File: src/rtl/edge_detect_multi.sv
// Multi-channel edge detector: synchroniser, per-channel debounce, mode-qualified pulse and sticky pending flags.
// Pulse is registered one cycle after a debounced edge is accepted; irq is the combinational OR of pending.
module edge_detect_multi #(
  parameter int CHANNELS        = 4,
  parameter int SYNC_STAGES     = 2,
  parameter int DEBOUNCE_CYCLES = 16
) (
  input  logic                  clk,
  input  logic                  rst,
  input  logic [CHANNELS-1:0]   data_in,
  input  logic [2*CHANNELS-1:0] mode,
  input  logic [CHANNELS-1:0]   clear,
  output logic [CHANNELS-1:0]   level,
  output logic [CHANNELS-1:0]   pulse,
  output logic [CHANNELS-1:0]   pending,
  output logic                  irq
);

  localparam int CW = $clog2(DEBOUNCE_CYCLES) + 1;
  localparam logic [CW-1:0] CNT_MAX = CW'(DEBOUNCE_CYCLES - 1);

  logic [CHANNELS-1:0] sync_q [SYNC_STAGES];
  logic [CW-1:0]       cnt    [CHANNELS];
  logic [CHANNELS-1:0] samp;
  logic [CHANNELS-1:0] accept;
  logic [CHANNELS-1:0] hit;

  assign samp = sync_q[SYNC_STAGES-1];

  // An edge is accepted only once the deviation has been seen DEBOUNCE_CYCLES times in a row;
  // the direction of the new level selects which mode bit qualifies it.
  always_comb begin
    accept = '0;
    hit    = '0;
    for (int i = 0; i < CHANNELS; i++) begin
      accept[i] = (samp[i] != level[i]) && (cnt[i] == CNT_MAX);
      hit[i]    = accept[i] && (samp[i] ? mode[2*i] : mode[2*i+1]);
    end
  end

  always_ff @(posedge clk) begin
    if (rst) begin
      for (int s = 0; s < SYNC_STAGES; s++) sync_q[s] <= '0;
      for (int i = 0; i < CHANNELS; i++) cnt[i] <= '0;
      level   <= '0;
      pulse   <= '0;
      pending <= '0;
    end else begin
      sync_q[0] <= data_in;
      for (int s = 1; s < SYNC_STAGES; s++) sync_q[s] <= sync_q[s-1];
      for (int i = 0; i < CHANNELS; i++) begin
        if (samp[i] == level[i] || accept[i]) cnt[i] <= '0;
        else                                 cnt[i] <= cnt[i] + 1'b1;
      end
      level   <= level ^ accept;
      pulse   <= hit;
      // set wins over a coincident clear
      pending <= (pending & ~clear) | hit;
    end
  end

  assign irq = |pending;

endmodule

File: config.mk
export PLATFORM = ihp-sg13g2
export DESIGN_NAME = edge_detect_multi
export DESIGN_NICKNAME = d
export VERILOG_FILES = /design/src/rtl/edge_detect_multi.sv
export SDC_FILE = /design/constraint.sdc
export NUM_CORES = 1
export LEC_CHECK = 0
export BUFFER_PORTS_ARGS = -buffer_cell sg13g2_buf_2
export CORE_MARGIN = 17
export CORE_UTILIZATION = 35
export DETAILED_ROUTE_END_ITERATION = 12
export PLACE_DENSITY = 0.6
export SLEW_MARGIN = 10
export SYNTH_ARGS = -nofsm -noshare
export SYNTH_HDL_FRONTEND = slang
export SYNTH_SLANG_ARGS = --single-unit
File: constraint.sdc
create_clock -name clk -period 1.2 [get_ports clk]
set_input_delay 0.18 -clock clk [delete_from_list [all_inputs] [get_ports clk]]
set_output_delay 0.18 -clock clk [all_outputs]
set_load 0.03 [all_outputs]
==> results of run 1 <==
per-stage QoR:
step	hold WS (ps)	utilization, %	instances	power (uW)
floorplan	246	-	189	1880
global placement	249	42.9	220	1910
detailed placement	252	42.9	220	1910
CTS	93.8	44.4	229	2470
global route	80.6	44.4	229	2520
finish	105	44.4	229	2440
area by class of cell:
type	instances	area, um2
Sequential cell	40	1960
Timing Repair Buffer	34	301
Multi-Input combinational cell	105	1090
Inverter	1	5.44
Clock buffer	9	131
Fill cell	532	4720
Tie cell	40	290
power by group:
part           switching [uW]  total (uW)  internal [uW]
Combinational            35.6        66.7           31.1
Clock                     278         553            274
Sequential               6.62        1820           1820
Total                     320        2440           2120
state kept, by name, summed over array words and instances, names as in the netlist:
signal,flops
cnt,20
level,4
pending,4
pulse,4
sync_q,8
metal layers:
layer / global-route usage, % / up-vias
Metal1: - / 659
Metal2: 8.15 / 436
Metal3: 7.20 / 2
Metal4: 0 / 0
Metal5: 0 / -
worst max-delay path, delay by kind of cell, from the launching register on:
family | cells | cell delay (ps)
flops | 1 | 200
simple gates | 1 | 200
buf+inv | 1 | 110
logic make-up after synthesis:
kind of cell	share of synthesized area, %
multiplexers	2.35
AND/OR/NAND/NOR	22.9
other	0.235
buffers and inverters	1.23
flip-flops	63.4
XOR/XNOR	7.04
AO/OA/AOI/OAI	2.87
placed cells by master, fill, tap and decap left out:
master    Yosys  routed
inv_1         1       1
nor2b_1      24      24
or4_1         1       1
o21ai_1       5       5
buf_4         1       9
nor4_1        3       3
mux2_1        4       4
nand2_1       8       8
a22oi_1       4       4
nand4_1       4       4
or3_1         4       4
dfrbpq_1     40      40
buf_1         0       4
tiehi         1      40
xnor2_1       4       4
and4_1        3       3
nand3_1       4       4
buf_2         2      30
nor2_1       22      22
nand3b_1      4       4
xor2_1       11      11
Yosys cell counts (2+ instances only):
library cell	number	area (um2)
a22oi_1	4	43.4
and4_1	3	43.5
buf_2	2	18.1
dfrbpq_1	40	1960
mux2_1	4	72.6
nand2_1	8	58.1
nand3_1	4	36.3
nand3b_1	4	50.8
nand4_1	4	43.5
nor2_1	22	160
nor2b_1	24	218
nor4_1	3	32.7
o21ai_1	5	45.4
or3_1	4	50.8
xnor2_1	4	58.1
xor2_1	11	160
path summary, 6_finish.rpt:
| check | start | endpoint | slack [ps] | cells past startpoint |
|---|---|---|---|---|
| setup / recovery | pending[1]$_SDFF_PP0_ | irq | 280 | 2 |
| hold / removal | data_in[3] | sync_q[0][3]$_SDFF_PP0_ | 110 | 2 |
| setup reg to reg | cnt[0][0]$_SDFF_PN0_ | level[0]$_SDFFE_PP0P_ | 330 | 3 |
| hold reg to reg | sync_q[0][2]$_SDFF_PP0_ | sync_q[0][6]$_SDFF_PP0_ | 260 | 1 |
==> flow_summary.yaml, run 1 <==
timing:
  tightestPinTransition_ps: 224
  fanout_violations: 0
  skew_ps: 2.64
  grt_setup_unrepaired: "false"
  max_freq_mhz: 1090
  hold_viol: 0
  post-route-min-period_ps: 920
  slew_violations: 0
  final-setup-viol-count: 0
  maxSlewHeadroom_pct: 91.1
  fin_ws_ps: 280
  timing.final.crit_share_pct: 76.6
  tns_ps: 0
drt:
  drt.antenna.violating_nets: 0
  metal3_length_um: 2210
  highest_layer: "Metal4"
  drtIter0Drc: 20
  routed-wl-metal4_um: 13
  drt-pass1-iter-count: 3
  via_per_inst: 4.79
  vias: 1097
  finalWirelength_um: 4300
  wl_metal2_um: 2080
  wl_per_cell_um: 18.8
  drc_errors: 0
clock_tree:
  cts_hold_buf: 0
  numClockSinks: 40
  clk_pin_slew_ps: 40
  clock_latency_ps: 220
  cts_setup_buffers: 0
  cts_max_level: 3
  cts_made_buffers: 9
  clock_path_buffers: 2
  cts-root-buf: "buf_4"
  post_cts_resize_count: 0
  cts_tree: "built"
finish:
  final_area_mm2: 0.00377
  n_antenna_cell: 0
  nets: 249
  area_delta_synth_final_pct: 22.1
  drive_above_1_share_pct: 17.0
floorplan:
  nWellTaps: 0
  io_pins: 31
  dieArea_mm2: 0.0164
  initial_utilization_pct: 36.4
  die_y_um: 128
  die-width_um: 128
  fp.coreArea_mm2: 0.00849
  rows: 24
pwr:
  ir_worst_vdd_uv: 4910
  leakage_uw: 0.304
  power.density_mw_per_mm2: 647
synthesis:
  netlist_area_mm2: 0.00309
  synth.avg_cell_area_um2: 20.6
  synth.distinct_cells: 20
  syn_inst: 150
  yosysWarnings: 1
  synth_ff_type: "dfrbpq_1"
  ys_seq_area_share_pct: 63.4
  ys_ff_latch: 40
grt:
  grt.total_usage_pct: 3.82
  grt_pass1_wl_um: 6620
  grt_max_degree: 9
  grt_pass1_vias: 1137
  grt-ovfl-total: 0
  antenna_found_initial: 0
placed_design:
  placed_cell_area_mm2: 0.00364
  dp_hpwl_um: 3370
  routabilityCongestion: 0.490
  port_buffers: 30
  dpl_worst_slack_ps: 294
setup_path:
  slowest_stage: "dfrbpq_1"
  crit_chain: "or4_1, buf_2"
  critical_path_class: "reg2out"
  critPathMaxFanout: 3
  max_stage_delay_ps: 200
  worstPathArrival_ps: 740
  worst_setup_path_end_kind: "primary output"
  worst_setup_path_start_kind: "flop"
  worst_ep_required_time_ps: 1020
outcome:
  outcome: "finished, final reports clean"
run:
  drv_cap: 0
worst_hold_path:
  hp-class: "in2reg"
(Power assumes the default switching activity.)
==> inputs of run 2 (changes only) <==
==> constraint.sdc (replaced) <==
create_clock -name clk -period 0.9 [get_ports clk]
set_input_delay 0.135 -clock clk [delete_from_list [all_inputs] [get_ports clk]]
set_output_delay 0.135 -clock clk [all_outputs]
set_load 0.03 [all_outputs]
==> flow_summary.yaml, run 2 (synthesized netlist as in run 1, its figures left out) <==
drt:
  drt-pass1-iter-count: 4
  drtIter0Drc: 46
  finalWirelength_um: 4560
  drc_errors: 0
  via_per_inst: 4.90
  vias: 1172
  drt.antenna.violating_nets: 0
  wl_per_cell_um: 19.1
finish:
  n_antenna_cell: 0
  largest_register_ffs: 20
  drive_above_1_share_pct: 20.1
  fillers: 514
  largest_register: "cnt"
  top_regs: "cnt x20, sync_q x8"
  final_common_cell: "tiehi"
  nets: 259
  final_cell_mix: "tiehi, dfrbpq_1, buf_2"
  area_delta_synth_final_pct: 25.6
  final_area_mm2: 0.00388
timing:
  tns_ps: 0
  final-setup-viol-count: 0
  skew_ps: 2.42
  post-route-min-period_ps: 883
  tightestPinTransition_ps: 225
  fin_ws_ps: 17.2
  fanout_violations: 0
  slew_violations: 0
  hold_viol: 0
  timing.hold.ws_ps: 58.9
  maxSlewHeadroom_pct: 91.0
  max_freq_mhz: 1130
  grt_setup_unrepaired: "true"
  timing.final.crit_share_pct: 98.1
placed_design:
  placed_cell_area_mm2: 0.00368
  port_buffers: 30
  dpl_worst_slack_ps: 49.8
  dp_hpwl_um: 3450
  routabilityCongestion: 0.489
grt:
  grt_max_degree: 9
  antenna_found_initial: 0
  grt-ovfl-total: 0
  grt.total_usage_pct: 4.16
  grt_pass1_vias: 1201
  grt_pass1_wl_um: 7290
clock_tree:
  clock_path_buffers: 2
  cts_tree: "built"
  cts_hold_buf: 0
  clock_latency_ps: 220
  clk_pin_slew_ps: 40
  numClockSinks: 40
  cts_made_buffers: 9
  cts-root-buf: "buf_4"
  cts_max_level: 3
setup_path:
  worst_setup_path_end_kind: "primary output"
  critPathMaxFanout: 3
  r2r-end: "pending[2]$_SDFF_PP0_"
  worst_setup_path_start_kind: "flop"
  worst_ep_required_time_ps: 760
  r2r-start: "cnt[2][2]$_SDFF_PN0_"
  r2r_slack_ps: 80
  worstRegToRegCells: 3
  critical_path_class: "reg2out"
  worstPathArrival_ps: 750
worst_hold_path:
  hp-start: "data_in[2]"
  min_to: "sync_q[0][2]$_SDFF_PP0_"
  hp-class: "in2reg"
  whs_path_depth: 2
floorplan:
  rows: 24
  fp.coreArea_mm2: 0.00849
  nWellTaps: 0
  dieArea_mm2: 0.0164
  initial_utilization_pct: 36.4
  die_y_um: 128
  die-width_um: 128
  io_pins: 31
run:
  drv_cap: 0
pwr:
  power.density_mw_per_mm2: 844
  ir_worst_vdd_uv: 3680
  leakage_uw: 0.302
  power_uw: 3280
outcome:
  outcome: "finished, final reports clean"
## run 2: area by class of cell
class | count | area [um2] | share of cell area [%]
multi-input cells | 105 | 1090 | 28.0
tie cells | 40 | 290 | 7.48
flip-flops and latches | 40 | 1970 | 50.6
inverters | 1 | 5.44 | 0.140
repair buffers | 44 | 405 | 10.4
clock buffers | 9 | 131 | 3.36
## run 2: routing by layer
layer   global-route usage, %  routed length [um]  vias up
Metal5                      0                   0        -
Metal4                      0                  24        0
Metal3                   7.47                2260        2
Metal2                   9.37                2280      489
Metal1                      -                   -      681
## run 2: worst max-delay path, stage by stage (launching register included)
cell	delay (ps)
dfrbpq_2	200
or4_1	230
buf_8	100
## run 2: where the power goes
group	internal, uW	switching, uW	total, uW
logic	45.6	50.2	95.9
clock network	366	385	752
registers	2420	7.36	2430
## run 2: worst max path at each step
stage / from / end / slack, ps / depth (start not counted)
finish: pending[3]$_SDFF_PP0_ / irq / 20 / 2
floorplan: cnt[3][0]$_SDFF_PN0_ / level[3]$_SDFFE_PP0N_ / 140 / 3
detailed placement: cnt[3][2]$_SDFF_PN0_ / level[3]$_SDFFE_PP0N_ / 50 / 3
global placement: cnt[3][1]$_SDFF_PN0_ / level[3]$_SDFFE_PP0N_ / 90 / 3
CTS: pending[1]$_SDFF_PP0_ / irq / 10 / 2
global route: pending[3]$_SDFF_PP0_ / irq / -30 / 2
## run 2: per-stage QoR
| step | util, % | instances |
|---|---|---|
| final | 45.7 | 239 |
| after global routing | 45.7 | 239 |
| after CTS | 45.0 | 233 |
| after detailed placement | 43.4 | 224 |
| after global placement | 43.4 | 224 |
| after floorplan | - | 189 |
## run 2: what timing repair did
action | CTS | global route
setup endpoints to repair | 1 | 6
gates resized for setup | 1 | 4
setup buffers | 0 | 6
pin swaps | 0 | 4
==> inputs of run 3 (changes only) <==
--- a/config.mk
+++ b/config.mk
@@ -8,6 +8,7 @@
 export BUFFER_PORTS_ARGS = -buffer_cell sg13g2_buf_2
 export CORE_MARGIN = 17
 export CORE_UTILIZATION = 35
+export CTS_BUF_LIST = sg13g2_buf_2
 export DETAILED_ROUTE_END_ITERATION = 12
 export PLACE_DENSITY = 0.6
 export SLEW_MARGIN = 10
==> flow_summary.yaml, run 3 (synthesized netlist as in run 1, its figures left out) <==
grt:
  grt.total_usage_pct: 4.22
  antenna_found_initial: 0
  grt_max_degree: 9
  grt-ovfl-total: 0
  grt_pass1_wl_um: 7360
  grt_pass1_vias: 1208
clock_tree:
  cts-root-buf: "buf_2"
  cts_tree: "built"
  numClockSinks: 40
  clock_path_buffers: 2
  clk_pin_slew_ps: 70
  clock_latency_ps: 250
  cts_max_level: 3
  cts_made_buffers: 9
worst_hold_path:
  hp-start: "clear[2]"
  whs_path_depth: 3
  hp-class: "in2reg"
  min_to: "pending[2]$_SDFF_PP0_"
floorplan:
  io_pins: 31
  die-width_um: 128
  nWellTaps: 0
  dieArea_mm2: 0.0164
  die_y_um: 128
  fp.coreArea_mm2: 0.00849
  initial_utilization_pct: 36.4
  rows: 24
drt:
  drt.antenna.violating_nets: 0
  via_per_inst: 4.79
  vias: 1169
  drc_errors: 0
  routed-wl-metal4_um: 14
  drt-pass1-iter-count: 4
  wl_per_cell_um: 18.8
  metal3_length_um: 2280
  drtIter0Drc: 37
  finalWirelength_um: 4600
  wl_metal2_um: 2300
  highest_layer: "Metal4"
finish:
  n_antenna_cell: 0
  nets: 264
  top_regs: "cnt x20, sync_q x8"
  final_common_cell: "buf_2"
  drive_above_1_share_pct: 18.9
  largest_register: "cnt"
  fin_util_pct: 45.9
  final_cell_mix: "buf_2, tiehi, dfrbpq_1"
  finalNonFillerCells: 244
  largest_register_ffs: 20
  area_delta_synth_final_pct: 25.9
timing:
  timing.final.crit_share_pct: 97.5
  final-setup-viol-count: 0
  slew_violations: 0
  grt_setup_unrepaired: "true"
  timing.hold.ws_ps: 74.5
  hold_viol: 0
  post-route-min-period_ps: 878
  skew_ps: 8.74
  maxSlewHeadroom_pct: 90.9
  tightestPinTransition_ps: 227
  max_freq_mhz: 1140
  fin_ws_ps: 22.1
  fanout_violations: 0
setup_path:
  critPathBufInv: 1
  worst_ep_required_time_ps: 760
  critPathMaxFanout: 2
  r2r-start: "cnt[2][1]$_SDFF_PN0_"
  critical_path_class: "reg2out"
  slowest_stage: "or4_1"
  worstPathArrival_ps: 740
  r2r_slack_ps: 70
  max_stage_delay_ps: 210
  crit_chain: "or4_1, buf_4"
  cp_top_family: "simple AND/OR/NAND/NOR gates"
  worst_setup_path_start_kind: "flop"
  r2r-end: "level[2]$_SDFFE_PP0P_"
  worstRegToRegCells: 3
  worst_setup_path_end_kind: "primary output"
placed_design:
  dp_hpwl_um: 3450
  routabilityCongestion: 0.489
  dpl_worst_slack_ps: 49.8
  port_buffers: 30
  dp_cells: 224
pwr:
  power.density_mw_per_mm2: 794
  ir_worst_vdd_uv: 3900
  leakage_uw: 0.300
outcome:
  outcome: "finished, final reports clean"
run:
  drv_cap: 0
==> run 3: changes by cell type in the layout (fill, tap and decap cells not counted) <==
| cell | delta |
|---|---|
| buf_2 | +9 |
| dfrbpq_1 | +2 |
| buf_1 | +1 |
| buf_4 | -8 |
| dfrbpq_2 | -2 |
| dlygate4sd3_1 | +4 |
| buf_8 | -1 |
==> run 3: final cells by class <==
type                       count  area (um2)
fill                         514        4600
sequential                    40        1960
multi-input combinational    105        1090
timing repair buffer          49         468
tie                           40         290
clock buffer                   9        81.6
inverter                       1        5.44
==> run 3: tightest hold or removal path, stage by stage <==
cell and delay (ps):
buf_2 50, nand3b_1 70, o21ai_1 40
==> run 3: stage by stage <==
stage	area [um2]	total power, uW	setup TNS, ps
after floorplan	3370	2510	0
after global placement	3680	2550	0
after detailed placement	3680	2550	0
after CTS	3790	3110	-4.20
after global routing	3890	3210	-68.1
final	3890	3090	0
==> run 3: worst max path at each step <==
stage	startpoint	endpoint	slack [ps]	cells after the start
floorplan	cnt[3][0]$_SDFF_PN0_	level[3]$_SDFFE_PP0N_	140	3
global placement	cnt[3][1]$_SDFF_PN0_	level[3]$_SDFFE_PP0N_	90	3
detailed placement	cnt[3][2]$_SDFF_PN0_	level[3]$_SDFFE_PP0N_	50	3
CTS	pending[1]$_SDFF_PP0_	irq	-4	2
global route	pending[1]$_SDFF_PP0_	irq	-60	2
finish	pending[2]$_SDFF_PP0_	irq	20	2
==> run 3: repair_timing <==
action,4_1_cts,5_1_grt
setup buffers,2,5
gates resized for setup,2,0
hold buffers,0,4
endpoints found under the hold margin,0,4
pin swaps,0,4
endpoints found under the setup margin,1,7
==> run 3: power by group <==
group / switching (uW) / internal (uW)
Clock: 373 / 197
Combinational: 51.3 / 54.9
Sequential: 7.35 / 2410
Total: 431 / 2660
==> run 3: metal layers <==
layer	vias up	track usage, %
Metal5	-	0
Metal4	0	0
Metal3	2	7.49
Metal2	478	9.60
Metal1	689	-
